===== config.mk =====
export PLATFORM = ihp-sg13g2
export DESIGN_NAME = imm_extend_unit
export DESIGN_NICKNAME = d
export VERILOG_FILES = /design/src/rtl/imm_ext_pkg.sv /design/src/rtl/imm_ext_core.sv /design/src/rtl/imm_extend_unit.sv
export SDC_FILE = /design/constraint.sdc
export NUM_CORES = 1
export LEC_CHECK = 0
export ABC_CLOCK_PERIOD_IN_PS = 1100
export BUFFER_PORTS_ARGS = -buffer_cell sg13g2_buf_2
export CAP_MARGIN = 20
export CORE_MARGIN = 24
export CORE_UTILIZATION = 55
export CTS_CLUSTER_DIAMETER = 120
export DETAILED_ROUTE_END_ITERATION = 7
export GPL_TIMING_DRIVEN = 0
export PLACE_DENSITY_LB_ADDON = 0.15
export REMOVE_ABC_BUFFERS = 1
export SLEW_MARGIN = 10
export SYNTH_ARGS = -nofsm -noshare
export SYNTH_HDL_FRONTEND = slang
export SYNTH_SLANG_ARGS = --single-unit

===== constraint.sdc =====
create_clock -name clk -period 1.1 [get_ports clk]
set_input_delay 0.055 -clock clk [delete_from_list [all_inputs] [get_ports clk]]
set_output_delay 0.055 -clock clk [all_outputs]
set_load 0.005 [all_outputs]

===== src/rtl/imm_ext_pkg.sv =====
// Shared constants for the immediate-extension block: mode encodings used by
// both the extension datapath and any decode that produces in_mode.
package imm_ext_pkg;

  typedef enum logic [1:0] {
    MODE_ZERO   = 2'b00,  // zero-pad to output width
    MODE_SIGN   = 2'b01,  // sign-extend from the top input bit
    MODE_UPPER  = 2'b10,  // place in the top bits, low bits zero
    MODE_BRANCH = 2'b11   // sign-extend then shift left by 2 (word offset)
  } imm_mode_e;

endpackage


===== src/rtl/imm_ext_core.sv =====
// Purely combinational immediate extender: IN_W raw bits -> OUT_W value.
module imm_ext_core
  import imm_ext_pkg::*;
#(
  parameter int IN_W  = 16,
  parameter int OUT_W = 32
) (
  input  logic [IN_W-1:0]  imm_i,
  input  logic [1:0]       mode_i,
  output logic [OUT_W-1:0] ext_o
);

  logic [OUT_W-1:0] sext;

  assign sext = {{(OUT_W-IN_W){imm_i[IN_W-1]}}, imm_i};

  // Select the extension form; branch reuses the sign-extended value.
  always_comb begin
    ext_o = '0;
    case (imm_mode_e'(mode_i))
      MODE_ZERO:   ext_o = {{(OUT_W-IN_W){1'b0}}, imm_i};
      MODE_SIGN:   ext_o = sext;
      MODE_UPPER:  ext_o = {imm_i, {(OUT_W-IN_W){1'b0}}};
      MODE_BRANCH: ext_o = {sext[OUT_W-3:0], 2'b00};
      default:     ext_o = '0;
    endcase
  end

endmodule


===== src/rtl/imm_extend_unit.sv =====
// Immediate extension unit: extends on input, buffers extended results in a
// small FIFO with valid/ready handshakes, and counts delivered results.
module imm_extend_unit
  import imm_ext_pkg::*;
#(
  parameter int IN_W  = 16,
  parameter int OUT_W = 32,
  parameter int DEPTH = 2
) (
  input  logic             clk,
  input  logic             rst_n,
  input  logic             in_valid,
  output logic             in_ready,
  input  logic [IN_W-1:0]  in_imm,
  input  logic [1:0]       in_mode,
  output logic             out_valid,
  input  logic             out_ready,
  output logic [OUT_W-1:0] out_imm,
  output logic [7:0]       count
);

  localparam int PTR_W = (DEPTH > 1) ? $clog2(DEPTH) : 1;
  localparam int OCC_W = $clog2(DEPTH + 1);
  localparam logic [OCC_W-1:0] OCC_FULL = OCC_W'(DEPTH);
  localparam logic [PTR_W-1:0] PTR_LAST = PTR_W'(DEPTH - 1);

  // Reject illegal parameter sets at elaboration.
  if (OUT_W < IN_W + 2 || DEPTH < 1) begin : g_bad_params
    $error("imm_extend_unit: need OUT_W >= IN_W+2 and DEPTH >= 1");
  end

  logic [OUT_W-1:0] mem_q [DEPTH];
  logic [PTR_W-1:0] wr_ptr_q, wr_ptr_d;
  logic [PTR_W-1:0] rd_ptr_q, rd_ptr_d;
  logic [OCC_W-1:0] occ_q, occ_d;
  logic [7:0]       count_q, count_d;
  logic [OUT_W-1:0] ext_val;
  logic             push, pop;

  function automatic logic [PTR_W-1:0] ptr_inc(input logic [PTR_W-1:0] p);
    return (p == PTR_LAST) ? '0 : p + PTR_W'(1);
  endfunction

  imm_ext_core #(.IN_W(IN_W), .OUT_W(OUT_W)) u_core (
    .imm_i  (in_imm),
    .mode_i (in_mode),
    .ext_o  (ext_val)
  );

  // When full, a simultaneous pop frees the head slot, so input may pass through.
  assign in_ready  = (occ_q < OCC_FULL) || out_ready;
  assign out_valid = (occ_q != '0);
  assign out_imm   = mem_q[rd_ptr_q];
  assign count     = count_q;
  assign push      = in_valid && in_ready;
  assign pop       = out_valid && out_ready;

  // Next-state for pointers, occupancy and delivered-result counter.
  always_comb begin
    wr_ptr_d = push ? ptr_inc(wr_ptr_q) : wr_ptr_q;
    rd_ptr_d = pop  ? ptr_inc(rd_ptr_q) : rd_ptr_q;
    count_d  = pop  ? count_q + 8'd1    : count_q;
    occ_d    = occ_q;
    case ({push, pop})
      2'b10:   occ_d = occ_q + OCC_W'(1);
      2'b01:   occ_d = occ_q - OCC_W'(1);
      default: occ_d = occ_q;
    endcase
  end

  // FIFO state; storage is cleared on reset so out_imm reads zero until written.
  always_ff @(posedge clk) begin
    if (!rst_n) begin
      wr_ptr_q <= '0;
      rd_ptr_q <= '0;
      occ_q    <= '0;
      count_q  <= '0;
      for (int i = 0; i < DEPTH; i++) mem_q[i] <= '0;
    end else begin
      wr_ptr_q <= wr_ptr_d;
      rd_ptr_q <= rd_ptr_d;
      occ_q    <= occ_d;
      count_q  <= count_d;
      if (push) mem_q[wr_ptr_q] <= ext_val;
    end
  end

endmodule


== Word level (Yosys, flattened, before mapping) ==
Memories as Yosys holds them, arrays and structs flattened. A register that Yosys moved wholly into a read port is not among the register bits.
Index checks and enable logic that the tools add are counted.
Word-level totals
  input port bits: 22
  output and inout port bits: 42
  word-level logic and storage cells: 36
  memories kept: 1
  memory bits (writable): 64
  register bits after elaboration: 12
Operators by class
  add/sub/neg operators: 5
  muxes and demuxes: 13
  reduce and logical (&&, ||, !) cells: 7
  eq/ne operators: 5
  order comparisons: 1
Memory list
  mem_q: depth 2, bits a word 32, rd ports 1, clocked after Yosys merged registers in 1, write ports 2, line imm_extend_unit.sv:32  | logic [OUT_W-1:0] mem_q [DEPTH];
Operators with widths (count)
  32-bit case mux with 4 select lines: 1
  32-bit 2-to-1 mux: 1
  32-bit OR reduction: 1
  1-bit 2-to-1 mux: 10
  8-bit by 1-bit adder with 8-bit output (second input constant): 1
  2-bit == test (second input constant): 3
  2-bit by 1-bit == test with 1-bit output (second input constant): 2
  2-bit case mux with 2 select lines: 1
  2-bit nonzero test: 2
  1-bit adder (second input constant): 2
  2-bit by 1-bit adder with 2-bit output (second input constant): 1
  1-bit logical AND: 2
  2-bit zero test: 1
  2-bit less-than comparator (second input constant): 1
  2-bit by 1-bit subtractor with 2-bit output (second input constant): 1
  1-bit logical OR: 1

== Depth between registers and ports, before layout ==
Gate-level depths: netlist of the first run.
  word-level depth: 8
  depth in mapped cells: 6
  depth with buffers taken out: 4

== Hierarchy ==
A second synthesis of the first run with hierarchy kept.
Unflattened totals
  cells, all modules: 476
  area, all modules: 7509.8 sq um
Modules (own cells, without submodules)
  imm_extend_unit: cells each 418, area each 6831.2 sq um, instances 1, seq. area each 3772.1 sq um
  imm_ext_core: cells each 58, area each 678.6 sq um, instances 1, seq. area each 0.0 sq um

== Worst setup path before layout of the first run ==
OpenSTA, ideal clock, no wires.
  path kind: register to register
  from: register occ_q[1]
  to: register count_q[6], in the netlist count[6]
  stages on the path, launching flop included: 6
  setup time: 124 ps
  arrival time: 750 ps
  buffers on the path: 1
  period minus slack after synthesis: 874 ps
  path slack: 226 ps
  data required time: 976 ps
  cells stage by stage: dfrbpq_1 o21ai_1 buf_2 nor4_1 xnor2_1 nor2_1
Between the ends
  longest elaborated chain between the ends: 2
Ends and longest elaborated chain
  start, declared: line imm_extend_unit.sv:35  | logic [OCC_W-1:0] occ_q, occ_d;
  start signal, assigned: line imm_extend_unit.sv:76  | occ_q <= '0;
  start signal, assigned: line imm_extend_unit.sv:82  | occ_q <= occ_d;
  2-bit nonzero test: line imm_extend_unit.sv:52  | assign out_valid = (occ_q != '0);
  1-bit logical AND: line imm_extend_unit.sv:56  | assign pop = out_valid && out_ready;
  end signal, assigned: line imm_extend_unit.sv:83  | count_q <= count_d;
  end, declared: line imm_extend_unit.sv:36  | logic [7:0] count_q, count_d;
Every way passes these cells.
A chain may end at the register's enable or synchronous reset.

==> impl_metrics.prom, run 1 <==
# TYPE chip_impl_metric gauge
chip_impl_info{name="run_status",value="complete, but fails checks"} 1
chip_impl_info{name="violations",value="max-fanout violations"} 1
chip_impl_info{name="top_library_cells_by_usage_in_the_layout_fill_and_taps_aside",value="77 x sg13g2_tiehi, 76 x sg13g2_buf_2, 75 x sg13g2_dfrbpq_1"} 1
chip_impl_metric{name="drt_first_pass_iters",unit=""} 4
chip_impl_metric{name="dp_hpwl",unit="um"} 10600
chip_impl_metric{name="cts_inserted_buffers",unit=""} 17
chip_impl_metric{name="gp_congestion",unit=""} 0.515
chip_impl_metric{name="final_cell_area",unit="um2"} 8660
chip_impl_metric{name="clock-sinks",unit=""} 77
chip_impl_info{name="yosysTopAreaCell",value="sg13g2_dfrbpq_1"} 1
chip_impl_metric{name="clock_skew",unit="ns"} 0.00252
chip_impl_metric{name="power_report.internal_total",unit="W"} 0.00530
chip_impl_info{name="ys_dominant_reg_cell",value="sg13g2_dfrbpq_1"} 1
chip_impl_metric{name="finalCriticalPeriod",unit="ns"} 1.07
chip_impl_metric{name="final_cells",unit=""} 554
chip_impl_metric{name="design.core.area",unit="um2"} 12300
chip_impl_info{name="rsz0062_at_grt",value="true"} 1
chip_impl_info{name="mostFrequentLayoutCell",value="sg13g2_tiehi"} 1
chip_impl_info{name="synth.area.top_cells",value="sg13g2_dfrbpq_1 55%, sg13g2_mux2_1 8.9%, sg13g2_nand3_1 8.5%"} 1
chip_impl_metric{name="synth_top_area_share",unit="%"} 54.6
chip_impl_metric{name="chipHeight",unit="um"} 160
chip_impl_metric{name="die_w",unit="um"} 160
chip_impl_metric{name="worst-path-stages",unit=""} 3
chip_impl_metric{name="p_comb_share",unit="%"} 8.9
chip_impl_info{name="cts_root_buf",value="sg13g2_buf_4"} 1
chip_impl_metric{name="yosysWarnings",unit=""} 1
chip_impl_metric{name="antenna_found_initial",unit=""} 0
chip_impl_metric{name="post-route-drc-count",unit=""} 0
chip_impl_metric{name="clk_pin_slew",unit="ns"} 0.03
chip_impl_info{name="critical_path.startpoint_type",value="flip-flop"} 1
chip_impl_metric{name="post_synth_and_or_nand_nor_area_fraction",unit="%"} 13.5
chip_impl_metric{name="timing.fmax",unit="MHz"} 932
chip_impl_metric{name="synth_xor_xnor_area_share",unit="%"} 1.89
chip_impl_metric{name="buffer_ports.inserted",unit=""} 63
chip_impl_metric{name="critical_path_buf_inv_count",unit=""} 2
chip_impl_info{name="path_cells",value="buf_4 -> mux2_1 -> buf_2"} 1
chip_impl_metric{name="post_synth.cell_area_avg",unit="um2"} 18.9
chip_impl_info{name="dominant_combinational_cell_family_by_area_after_synthesis",value="compound AO/OA/AOI/OAI gates"} 1
chip_impl_metric{name="yosysSeqAreaShare",unit="%"} 54.6
chip_impl_metric{name="yosysUniqueCellTypes",unit=""} 29
chip_impl_metric{name="detailroute.via_count",unit=""} 3216
chip_impl_metric{name="path_max_fanout",unit=""} 8
chip_impl_metric{name="globalRoute.totalOverflow",unit=""} 0
chip_impl_info{name="cp_top_family",value="flip-flops"} 1
chip_impl_metric{name="post-route-util",unit="%"} 70.6
chip_impl_metric{name="layout-drive-gt1-share",unit="%"} 19.0
chip_impl_metric{name="worst-endpoint-arrival",unit="ns"} 1.02
chip_impl_metric{name="syn-instance-count",unit=""} 366
chip_impl_metric{name="tapCellCount",unit=""} 0
chip_impl_metric{name="initial_utilization",unit="%"} 56.4
chip_impl_metric{name="power.static_leakage",unit="nW"} 272
chip_impl_metric{name="postSynthRegisterBits",unit=""} 77
chip_impl_info{name="worst_path_max_delay_cell",value="sg13g2_dfrbpq_2"} 1
chip_impl_metric{name="boundaryPins",unit=""} 64
chip_impl_metric{name="grt_usage",unit="%"} 7.68
chip_impl_metric{name="postRouteAntennaNets",unit=""} 0
chip_impl_metric{name="total_number_of_nets_in_the_final_design",unit=""} 575
chip_impl_metric{name="synth_compound_gate_area_share",unit="%"} 13.6
chip_impl_metric{name="first_global_vias",unit=""} 3437
chip_impl_metric{name="clkPwrFrac",unit="%"} 28.7
chip_impl_metric{name="grt_first_pass_wirelength",unit="um"} 22500
chip_impl_metric{name="peakVddDrop",unit="V"} 0.00875
chip_impl_metric{name="dp_cells",unit=""} 519
chip_impl_metric{name="insertion_delay",unit="ns"} 0.33
chip_impl_metric{name="route.detailed.wl_per_inst",unit="um"} 25.6
chip_impl_info{name="holdCritStartpoint",value="in_imm[11]"} 1
chip_impl_info{name="regToRegStartpoint",value="occ_q[1]"} 1
chip_impl_metric{name="share_seq_of_total_power",unit="%"} 62.5
chip_impl_metric{name="synth_area",unit="um2"} 6910
chip_impl_info{name="crit_path_end",value="out_imm[20]"} 1
chip_impl_metric{name="max_stage_delay",unit="ns"} 0.25
chip_impl_info{name="reg2reg_to",value="mem_q[0][13]"} 1
chip_impl_metric{name="p_switching",unit="W"} 0.00107
chip_impl_metric{name="max_cap_violations",unit=""} 0
chip_impl_metric{name="fanout_violations",unit=""} 1
chip_impl_metric{name="finalSetupViolCount",unit=""} 0
chip_impl_metric{name="report.final.hold_viol_count",unit=""} 0
chip_impl_metric{name="timing_worst_slew_pin_value",unit="ns"} 0.239
chip_impl_metric{name="fin_crit_sh",unit="%"} 97.5
chip_impl_info{name="criticalPathCategory",value="reg2out"} 1
chip_impl_metric{name="n_antenna_cell",unit=""} 0
chip_impl_metric{name="grt_max_degree",unit=""} 17
chip_impl_metric{name="dpl-instance-area",unit="um2"} 7920
chip_impl_metric{name="vias_per_cell",unit=""} 5.81
chip_impl_metric{name="worst_ep_required_time",unit="ns"} 1.04
chip_impl_metric{name="switching_share",unit="%"} 16.8
chip_impl_metric{name="route.final.wire_length",unit="um"} 14200
chip_impl_metric{name="area.growth.synth_to_final",unit="%"} 25.3
chip_impl_metric{name="worst-r2r-setup-slack",unit="ns"} 0.08
chip_impl_metric{name="r2r.worst_path.cells",unit=""} 6
chip_impl_info{name="timing.critical_path.to_type",value="primary output"} 1
chip_impl_metric{name="ctsLongestPathBuffers",unit=""} 2
chip_impl_metric{name="slew_viol_final",unit=""} 0
chip_impl_info{name="clock_tree_from_tritoncts",value="done"} 1
chip_impl_metric{name="placement_rows",unit=""} 29
chip_impl_metric{name="power.density_cell_area",unit="nW/um2"} 736
chip_impl_metric{name="synth_mux_area_share",unit="%"} 8.93
chip_impl_metric{name="max_slew_margin",unit="%"} 90.5
chip_impl_metric{name="maximum_level_of_the_cts_h_tree",unit=""} 4
chip_impl_metric{name="detail_route.iter0.violations",unit=""} 213
chip_impl_metric{name="floorplan.die_area",unit="um2"} 25600
chip_impl_info{name="holdCritPathClass",value="in2reg"} 1
[sequential cells by signal (all words and copies together) (netlist names), named ones only]
| name | count |
|---|---|
| wr_ptr_q | 1 |
| count | 8 |
| mem_q | 64 |
| occ_q | 2 |
| rd_ptr_q | 1 |
[cells in the mapped netlist, types with 2 or more instances]
master	instances
sg13g2_a21o_1	3
sg13g2_a21oi_1	15
sg13g2_a22oi_1	15
sg13g2_and2_1	3
sg13g2_buf_1	6
sg13g2_buf_2	11
sg13g2_buf_4	9
sg13g2_buf_8	8
sg13g2_dfrbpq_1	77
sg13g2_inv_1	7
sg13g2_mux2_1	34
sg13g2_nand2_1	6
sg13g2_nand2b_1	3
sg13g2_nand3_1	65
sg13g2_nand4_1	2
sg13g2_nor2_1	14
sg13g2_nor2b_1	3
sg13g2_nor3_1	3
sg13g2_o21ai_1	65
sg13g2_xnor2_1	8
[tightest hold or removal path, stage by stage]
cell and delay [ns]:
sg13g2_buf_2 0.07, sg13g2_a21oi_1 0.11, sg13g2_o21ai_1 0.07
[timing repair]
item,4_1_cts,5_1_grt
endpoints found under the hold margin,28,0
setup buffers,2,2
resized for setup,16,11
pin swaps,1,1
hold buffers,15,0
endpoints found under the setup margin,61,78
[routing by layer]
metal	track usage [%]	wire, um
Metal2	19.8	7620
Metal5	0	7
Metal3	11.6	5990
Metal4	0.315	536
[cells by family (layout without fill, tap and decap cells)]
group | count (synthesis) | in the layout
simple gates | 104 | 104
compound gates | 99 | 99
flops | 77 | 77
buf+inv | 42 | 154
mux | 34 | 34
xor+xnor | 9 | 9
other cells | 1 | 77
[cell type report]
type                    count  area, um2
clock inverters             3       16.3
inverters                   8       45.4
repair buffers            126       1250
flip-flops and latches     77       3780
fillers                   602       3600
clock buffers              17        392
tie cells                  77        559
multi-input cells         246       2620
[stage by stage]
stage	setup slack [ns]	power (W)	hold WS (ns)	TNS (ns)
floorplan	-1.28	0.00428	0.145	-55.13
global placement	-2.75	0.00448	0.271	-151.21
detailed placement	-0.498	0.00452	0.276	-18.74
CTS	-0.0296	0.00639	0.00424	-0.216
global route	-0.0301	0.00658	0.0103	-0.271
finish	0.0272	0.00637	0.0147	0
[power groups by stage]
stage               registers (W)  logic [W]  clock network, W
floorplan                 0.00402   0.000261                 0
global placement          0.00403   0.000445                 0
detailed placement        0.00401   0.000508                 0
CTS                       0.00398   0.000556           0.00185
global route              0.00399   0.000624           0.00197
finish                    0.00398   0.000565           0.00183
[how the worst min path moves through the flow]
stage / endpoint / slack, ns / cells past startpoint
3_3_place_gp: mem_q[0][1] / 0.27 / 3
5_1_grt: mem_q[1][27] / 0.01 / 3
2_1_floorplan: occ_q[1] / 0.15 / 1
6_report: mem_q[1][27] / 0.01 / 3
3_5_place_dp: mem_q[0][1] / 0.28 / 3
4_1_cts: mem_q[1][20] / 0.004 / 3
Power figures use the tool's default switching activity.
==> inputs of run 2 (changes only) <==
--- a/config.mk
+++ b/config.mk
@@ -12,7 +12,6 @@
 export CORE_UTILIZATION = 55
 export CTS_CLUSTER_DIAMETER = 120
 export DETAILED_ROUTE_END_ITERATION = 7
-export GPL_TIMING_DRIVEN = 0
 export PLACE_DENSITY_LB_ADDON = 0.15
 export REMOVE_ABC_BUFFERS = 1
 export SLEW_MARGIN = 10
==> run 2 against run 1 <==
Compared with the run above:
- the flow still finishes with violations (max-fanout violations)
- largest power group unchanged
- highest routed layer is now Metal4
- largest cell class unchanged
- sequential cell count unchanged
- final area increased by 0.46%
- global-route usage decreased by 0.47 points
- count of clock-buffer cells in the layout unchanged
==> impl_metrics.prom, run 2 (synthesis results as in run 1) <==
# TYPE chip_impl_metric gauge
chip_impl_info{name="run_status",value="complete, but fails checks"} 1
chip_impl_info{name="violations",value="max-fanout violations"} 1
chip_impl_metric{name="regArea",unit="um2"} 3780
chip_impl_metric{name="max_slew_margin",unit="%"} 91.1
chip_impl_metric{name="first_global_vias",unit=""} 3248
chip_impl_info{name="mostFrequentLayoutCell",value="sg13g2_buf_2"} 1
chip_impl_info{name="path_cells",value="buf_4 -> mux2_1 -> buf_2"} 1
chip_impl_metric{name="max_reg_flops",unit=""} 64
chip_impl_metric{name="switching_share",unit="%"} 16.6
chip_impl_metric{name="maximum_level_of_the_cts_h_tree",unit=""} 4
chip_impl_metric{name="wirelength_metal2",unit="um"} 7490
chip_impl_metric{name="buffer_ports.inserted",unit=""} 63
chip_impl_info{name="registers.top_by_ff_count",value="mem_q"} 1
chip_impl_metric{name="fanout_violations",unit=""} 1
chip_impl_info{name="criticalPathCategory",value="reg2out"} 1
chip_impl_info{name="critical_path.startpoint_type",value="flip-flop"} 1
chip_impl_metric{name="insertion_delay",unit="ns"} 0.33
chip_impl_metric{name="path_max_fanout",unit=""} 8
chip_impl_info{name="top_library_cells_by_usage_in_the_layout_fill_and_taps_aside",value="78 x sg13g2_buf_2, 77 x sg13g2_tiehi, 75 x sg13g2_dfrbpq_1"} 1
chip_impl_metric{name="detail_route.iter0.violations",unit=""} 265
chip_impl_info{name="holdCritPathClass",value="in2reg"} 1
chip_impl_metric{name="max_cap_violations",unit=""} 0
chip_impl_metric{name="grt_first_pass_wirelength",unit="um"} 21300
chip_impl_metric{name="design.core.area",unit="um2"} 12300
chip_impl_metric{name="max_stage_delay",unit="ns"} 0.25
chip_impl_metric{name="area.growth.synth_to_final",unit="%"} 25.9
chip_impl_metric{name="p_switching",unit="W"} 0.00105
chip_impl_metric{name="final_cells",unit=""} 557
chip_impl_metric{name="p_comb_share",unit="%"} 8.8
chip_impl_metric{name="placement_rows",unit=""} 29
chip_impl_metric{name="clock-sinks",unit=""} 77
chip_impl_metric{name="timing_worst_slew_pin_value",unit="ns"} 0.223
chip_impl_metric{name="clkPwrFrac",unit="%"} 28.6
chip_impl_metric{name="drt_first_pass_iters",unit=""} 4
chip_impl_metric{name="worst_ep_required_time",unit="ns"} 1.04
chip_impl_metric{name="total_number_of_nets_in_the_final_design",unit=""} 578
chip_impl_metric{name="share_seq_of_total_power",unit="%"} 62.6
chip_impl_metric{name="route.metal3.wl",unit="um"} 5690
chip_impl_metric{name="die_w",unit="um"} 160
chip_impl_metric{name="dp_hpwl",unit="um"} 10600
chip_impl_metric{name="floorplan.die_area",unit="um2"} 25600
chip_impl_metric{name="route.detailed.wl_per_inst",unit="um"} 24.3
chip_impl_metric{name="boundaryPins",unit=""} 64
chip_impl_metric{name="finalCriticalPeriod",unit="ns"} 1.06
chip_impl_metric{name="vias_per_cell",unit=""} 5.64
chip_impl_metric{name="peakVddDrop",unit="V"} 0.00720
chip_impl_metric{name="report.final.hold_viol_count",unit=""} 0
chip_impl_metric{name="finalSetupViolCount",unit=""} 0
chip_impl_metric{name="globalRoute.totalOverflow",unit=""} 0
chip_impl_metric{name="multiInputGateArea",unit="um2"} 2620
chip_impl_metric{name="chipHeight",unit="um"} 160
chip_impl_metric{name="route.final.wire_length",unit="um"} 13500
chip_impl_metric{name="dp_cells",unit=""} 523
chip_impl_metric{name="clk_pin_slew",unit="ns"} 0.03
chip_impl_metric{name="n_antenna_cell",unit=""} 0
chip_impl_metric{name="grt_usage",unit="%"} 7.21
chip_impl_metric{name="timing.fmax",unit="MHz"} 943
chip_impl_info{name="rsz0062_at_grt",value="true"} 1
chip_impl_metric{name="grt_max_degree",unit=""} 17
chip_impl_metric{name="power.density_cell_area",unit="nW/um2"} 731
chip_impl_metric{name="clock_skew",unit="ns"} 0.00356
chip_impl_metric{name="cts_inserted_buffers",unit=""} 17
chip_impl_metric{name="slew_viol_final",unit=""} 0
chip_impl_metric{name="detailroute.via_count",unit=""} 3144
chip_impl_metric{name="layout-drive-gt1-share",unit="%"} 19.6
chip_impl_info{name="cts_root_buf",value="sg13g2_buf_4"} 1
chip_impl_info{name="clock_tree_from_tritoncts",value="done"} 1
chip_impl_metric{name="gp_congestion",unit=""} 0.515
chip_impl_metric{name="tapCellCount",unit=""} 0
chip_impl_metric{name="initial_utilization",unit="%"} 56.4
chip_impl_metric{name="antenna_found_initial",unit=""} 0
chip_impl_metric{name="worst-endpoint-arrival",unit="ns"} 1.01
chip_impl_metric{name="postRouteAntennaNets",unit=""} 0
chip_impl_metric{name="fin_crit_sh",unit="%"} 96.5
chip_impl_metric{name="power_report.internal_total",unit="W"} 0.00531
chip_impl_metric{name="fin_setup_tns",unit="ns"} 0
chip_impl_metric{name="ctsLongestPathBuffers",unit=""} 2
chip_impl_metric{name="post-route-drc-count",unit=""} 0
chip_impl_info{name="timing.critical_path.to_type",value="primary output"} 1
chip_impl_metric{name="filler_cell_count",unit=""} 585
chip_impl_metric{name="metal4_length",unit="um"} 366
chip_impl_metric{name="power.static_leakage",unit="nW"} 275
chip_impl_info{name="worst_path_max_delay_cell",value="sg13g2_dfrbpq_2"} 1
## run 2: cell count changes in the layout (fill, tap and decap cells not counted)
cell,delta
sg13g2_buf_8,+3
sg13g2_dlygate4sd3_1,-3
sg13g2_buf_1,+2
sg13g2_buf_2,+2
sg13g2_buf_4,-1
## run 2: critical path: cells and delay by family (launching register included)
| kind | cells | cell delay, ns |
|---|---|---|
| DFF | 1 | 0.25 |
| muxes | 1 | 0.18 |
| buffers and inverters | 2 | 0.24 |
## run 2: cell type report
type | instances | share of cell area, %
Sequential cell | 77 | 43.4
Multi-Input combinational cell | 246 | 30.1
Timing Repair Buffer | 129 | 14.8
Tie cell | 77 | 6.42
Clock buffer | 17 | 4.50
Inverter | 8 | 0.521
Clock inverter | 3 | 0.188
## run 2: final timing paths
path	startpoint	end	slack (ns)	depth (start not counted)
hold reg to reg	mem_q[1][29]	mem_q[1][29]	0.29	2
setup reg to reg	occ_q[1]	mem_q[1][8]	0.10	6
setup / recovery	flip-flop	out_imm[4]	0.04	3
hold / removal	in_imm[9]	mem_q[1][25]	0.009	3
## run 2: metrics by stage
step	area, um2	worst slack [ns]	utilization [%]	hold WS (ns)	total power [W]
2_1_floorplan	7000	-1.28	-	0.145	0.00428
3_3_place_gp	8050	0.0790	65.6	0.276	0.00453
3_5_place_dp	8050	0.0607	65.6	0.280	0.00454
4_1_cts	8650	-0.00550	70.6	0.0000771	0.00638
5_1_grt	8700	-0.0405	71.0	0.00214	0.00655
6_report	8700	0.0390	71.0	0.00892	0.00636
## run 2: timing repair
| action | in CTS | in global routing |
|---|---|---|
| setup buffers | 0 | 2 |
| hold buffers | 11 | 1 |
| resized for setup | 6 | 10 |
| gates cloned | 0 | 0 |
| pin swaps | 0 | 1 |
| endpoints found under the hold margin | 26 | 1 |
| endpoints found under the setup margin | 30 | 61 |
## run 2: metal layers
layer   track usage (%)  share of wire, %  up-vias
Metal3             10.6                42       77
Metal5                0                 0        -
Metal4                0               2.7        0
Metal2             19.2                55     1393
Metal1                -                 -     1674
## run 2: power by group through the flow
stage / combinational, W / sequential, W / clock (W)
final: 0.000562 / 0.00398 / 0.00182
after floorplan: 0.000261 / 0.00402 / 0
after detailed placement: 0.000518 / 0.00402 / 0
after global placement: 0.000511 / 0.00402 / 0
after global routing: 0.000618 / 0.00399 / 0.00195
after CTS: 0.000550 / 0.00398 / 0.00185
==> inputs of run 3 (changes only) <==
--- a/config.mk
+++ b/config.mk
@@ -5,6 +5,7 @@
 export SDC_FILE = /design/constraint.sdc
 export NUM_CORES = 1
 export LEC_CHECK = 0
+export ABC_AREA = 1
 export ABC_CLOCK_PERIOD_IN_PS = 1100
 export BUFFER_PORTS_ARGS = -buffer_cell sg13g2_buf_2
 export CAP_MARGIN = 20
@@ -12,6 +13,7 @@
 export CORE_UTILIZATION = 55
 export CTS_CLUSTER_DIAMETER = 120
 export DETAILED_ROUTE_END_ITERATION = 7
+export GPL_TIMING_DRIVEN = 0
 export PLACE_DENSITY_LB_ADDON = 0.15
 export REMOVE_ABC_BUFFERS = 1
 export SLEW_MARGIN = 10
==> run 3 against run 2 <==
Compared with the run above:
- non-clock buffer count fell by 2
- global-route usage up 0.70 points
- critical path depth rose by 10
- critical path type is now in2reg
- register-to-register slack lost 0.03 ns
- worst setup slack better by 0.018 ns
- synthesized cell count up 20%
- combinational power is 36% higher
- area after synthesis decreased by 0.63%
- routed wire length is 11% higher
- the flow still finishes with violations (max-fanout violations)
==> impl_metrics.prom, run 3 <==
# TYPE chip_impl_metric gauge
chip_impl_metric{name="post_synth.cell_area_avg",unit="um2"} 15.7
chip_impl_metric{name="detailroute.via_count",unit=""} 3427
chip_impl_metric{name="first_global_vias",unit=""} 3510
chip_impl_metric{name="power.static_leakage",unit="nW"} 230
chip_impl_metric{name="cts_inserted_buffers",unit=""} 17
chip_impl_info{name="mostFrequentLayoutCell",value="sg13g2_o21ai_1"} 1
chip_impl_metric{name="synth_top_area_share",unit="%"} 54.9
chip_impl_metric{name="route.metal3.wl",unit="um"} 6540
chip_impl_metric{name="grt_max_degree",unit=""} 17
chip_impl_metric{name="yosysSeqAreaShare",unit="%"} 54.9
chip_impl_metric{name="antenna_found_initial",unit=""} 0
chip_impl_metric{name="fin_crit_sh",unit="%"} 94.8
chip_impl_metric{name="max_reg_flops",unit=""} 64
chip_impl_metric{name="yosysUniqueCellTypes",unit=""} 28
chip_impl_info{name="top_library_cells_by_usage_in_the_layout_fill_and_taps_aside",value="102 x sg13g2_o21ai_1, 87 x sg13g2_nand2_1, 77 x sg13g2_tiehi"} 1
chip_impl_metric{name="post-route-util",unit="%"} 77.7
chip_impl_metric{name="initial_utilization",unit="%"} 58.3
chip_impl_metric{name="chipHeight",unit="um"} 160
chip_impl_info{name="clock_tree_from_tritoncts",value="done"} 1
chip_impl_metric{name="insertion_delay",unit="ns"} 0.34
chip_impl_info{name="holdCritPathClass",value="in2reg"} 1
chip_impl_metric{name="grt_usage",unit="%"} 7.91
chip_impl_metric{name="layout-drive-gt1-share",unit="%"} 20.1
chip_impl_metric{name="postSynthRegisterBits",unit=""} 77
chip_impl_info{name="timing.hold.worst_endpoint",value="mem_q[0][5]"} 1
chip_impl_metric{name="worst-endpoint-arrival",unit="ns"} 1.25
chip_impl_metric{name="floorplan.die_area",unit="um2"} 25500
chip_impl_metric{name="fanout_violations",unit=""} 1
chip_impl_info{name="violations",value="max-fanout violations"} 1
chip_impl_info{name="ys_dominant_reg_cell",value="sg13g2_dfrbpq_1"} 1
chip_impl_metric{name="worst-r2r-setup-slack",unit="ns"} 0.07
chip_impl_metric{name="buffer_ports.inserted",unit=""} 63
chip_impl_metric{name="globalRoute.totalOverflow",unit=""} 0
chip_impl_metric{name="area.growth.synth_to_final",unit="%"} 33.4
chip_impl_info{name="criticalPathCategory",value="in2reg"} 1
chip_impl_metric{name="drt_first_pass_iters",unit=""} 4
chip_impl_metric{name="timing.fmax",unit="MHz"} 958
chip_impl_metric{name="die_w",unit="um"} 160
chip_impl_metric{name="finalCriticalPeriod",unit="ns"} 1.04
chip_impl_metric{name="metal4_length",unit="um"} 629
chip_impl_info{name="holdCritStartpoint",value="in_imm[5]"} 1
chip_impl_metric{name="maximum_level_of_the_cts_h_tree",unit=""} 4
chip_impl_info{name="rsz0062_at_grt",value="true"} 1
chip_impl_metric{name="fin_worst_hold_slack",unit="ns"} 0.0224
chip_impl_metric{name="hold_depth",unit=""} 3
chip_impl_metric{name="route.detailed.wl_per_inst",unit="um"} 23.5
chip_impl_metric{name="yosysWarnings",unit=""} 1
chip_impl_metric{name="tapCellCount",unit=""} 0
chip_impl_metric{name="report.final.hold_viol_count",unit=""} 0
chip_impl_metric{name="placement_rows",unit=""} 28
chip_impl_metric{name="boundaryPins",unit=""} 64
chip_impl_metric{name="postRouteAntennaNets",unit=""} 0
chip_impl_metric{name="wirelength_metal2",unit="um"} 7840
chip_impl_metric{name="total_number_of_nets_in_the_final_design",unit=""} 659
chip_impl_metric{name="n_antenna_cell",unit=""} 0
chip_impl_metric{name="max_cap_violations",unit=""} 0
chip_impl_metric{name="slew_viol_final",unit=""} 0
chip_impl_info{name="synth.area.top_cells",value="sg13g2_dfrbpq_1 55%, sg13g2_o21ai_1 13%, sg13g2_nand2_1 9.8%"} 1
chip_impl_info{name="registers.top_by_ff_count",value="mem_q"} 1
chip_impl_info{name="yosysTopAreaCell",value="sg13g2_dfrbpq_1"} 1
chip_impl_metric{name="peakVddDrop",unit="V"} 0.0191
chip_impl_info{name="critical_path.startpoint_type",value="input port"} 1
chip_impl_metric{name="syn-instance-count",unit=""} 438
chip_impl_metric{name="max_slew_margin",unit="%"} 92.2
chip_impl_metric{name="clock-sinks",unit=""} 77
chip_impl_metric{name="route.final.wire_length",unit="um"} 15000
chip_impl_info{name="timing.critical_path.to_type",value="flip-flop"} 1
chip_impl_metric{name="detail_route.iter0.violations",unit=""} 229
chip_impl_metric{name="synth_area",unit="um2"} 6870
chip_impl_info{name="cts_root_buf",value="sg13g2_buf_4"} 1
chip_impl_info{name="regToRegStartpoint",value="occ_q[1]"} 1
chip_impl_metric{name="grt_first_pass_wirelength",unit="um"} 22700
chip_impl_metric{name="ctsLongestPathBuffers",unit=""} 2
chip_impl_metric{name="totalPowerFinal",unit="W"} 0.00660
chip_impl_metric{name="clk_pin_slew",unit="ns"} 0.03
chip_impl_metric{name="post-route-drc-count",unit=""} 0
chip_impl_info{name="run_status",value="complete, but fails checks"} 1
chip_impl_info{name="reg2reg_to",value="mem_q[1][7]"} 1
chip_impl_metric{name="r2r.worst_path.cells",unit=""} 10
chip_impl_metric{name="design.core.area",unit="um2"} 11800
chip_impl_metric{name="clock_skew",unit="ns"} 0.00314
chip_impl_info{name="synthTopCellsByCount",value="102 x sg13g2_o21ai_1, 93 x sg13g2_nand2_1, 77 x sg13g2_dfrbpq_1"} 1
chip_impl_metric{name="dp_hpwl",unit="um"} 11100
chip_impl_info{name="post-synth-top-count-cell",value="sg13g2_o21ai_1"} 1
chip_impl_metric{name="gp_congestion",unit=""} 0.546
chip_impl_metric{name="path_max_fanout",unit=""} 8
chip_impl_metric{name="timing_worst_slew_pin_value",unit="ns"} 0.196
chip_impl_metric{name="vias_per_cell",unit=""} 5.37
chip_impl_metric{name="worst_ep_required_time",unit="ns"} 1.31
chip_impl_metric{name="finalSetupViolCount",unit=""} 0
chip_impl_metric{name="power.density_cell_area",unit="nW/um2"} 721
## run 3: logic make-up after synthesis
group	Yosys count	share of synthesized area, %
multiplexers	13	3.44
other	1	0.106
buffers and inverters	94	9.99
AND/OR/NAND/NOR	132	15.0
XOR/XNOR	1	0.211
flip-flops	77	54.9
AO/OA/AOI/OAI	120	16.3
## run 3: per-layer routing
metal	track usage, %	part of all wire (%)
Metal2	20.0	52
Metal3	12.4	44
Metal4	0.157	4.2
Metal5	0	0
## run 3: worst max-delay path, stage by stage
cell	delay, ns
sg13g2_dlygate4sd3_1	0.36
sg13g2_buf_2	0.09
sg13g2_inv_4	0.03
sg13g2_nand2_2	0.06
sg13g2_nand2_2	0.06
sg13g2_nor2_2	0.05
sg13g2_buf_8	0.09
sg13g2_nor2_2	0.10
sg13g2_buf_8	0.11
sg13g2_buf_1	0.08
sg13g2_buf_1	0.08
sg13g2_nand2_1	0.05
sg13g2_o21ai_1	0.04
## run 3: worst max-delay path by stage
| stage | startpoint | depth (start not counted) | endpoint |
|---|---|---|---|
| finish | out_ready | 13 | mem_q[1][7] |
| floorplan | occ_q[1] | 6 | mem_q[0][0] |
| global placement | rst_n | 6 | mem_q[0][16] |
| CTS | flip-flop | 4 | out_imm[5] |
| detailed placement | rst_n | 12 | mem_q[0][25] |
| global route | occ_q[1] | 10 | mem_q[1][6] |
## run 3: where the power goes
group | internal [W] | total (W) | switching (W)
Sequential | 0.00397 | 0.00401 | 0.0000432
Clock | 0.00110 | 0.00182 | 0.000720
Combinational | 0.000368 | 0.000763 | 0.000395
Total | 0.00544 | 0.00660 | 0.00116
## run 3: area by class of cell
cell class	count	area, um2
inverter	71	421
multi-input combinational	266	2430
tie	77	559
timing repair buffer	127	1560
sequential	77	3780
clock buffer	17	392
clock inverter	3	16.3
fill	505	2630
## run 3: stage by stage
stage / setup TNS [ns] / setup slack [ns] / instance area (um2) / cells
finish: 0 / 0.0567 / 9160 / 638
global placement: -35.55 / -0.624 / 7720 / 554
CTS: -0.00714 / -0.00714 / 8830 / 626
detailed placement: -31.85 / -0.774 / 8010 / 594
floorplan: -1.90 / -0.0700 / 7150 / 491
global route: -0.0678 / -0.0231 / 9160 / 638
## run 3: what timing repair did
action                                  in CTS  in global routing
gates resized for setup                     48                 30
pin swaps                                    3                 13
hold buffers                                11                  2
endpoints found under the hold margin       17                  1
endpoints found under the setup margin      95                 73
setup buffers                                5                 12
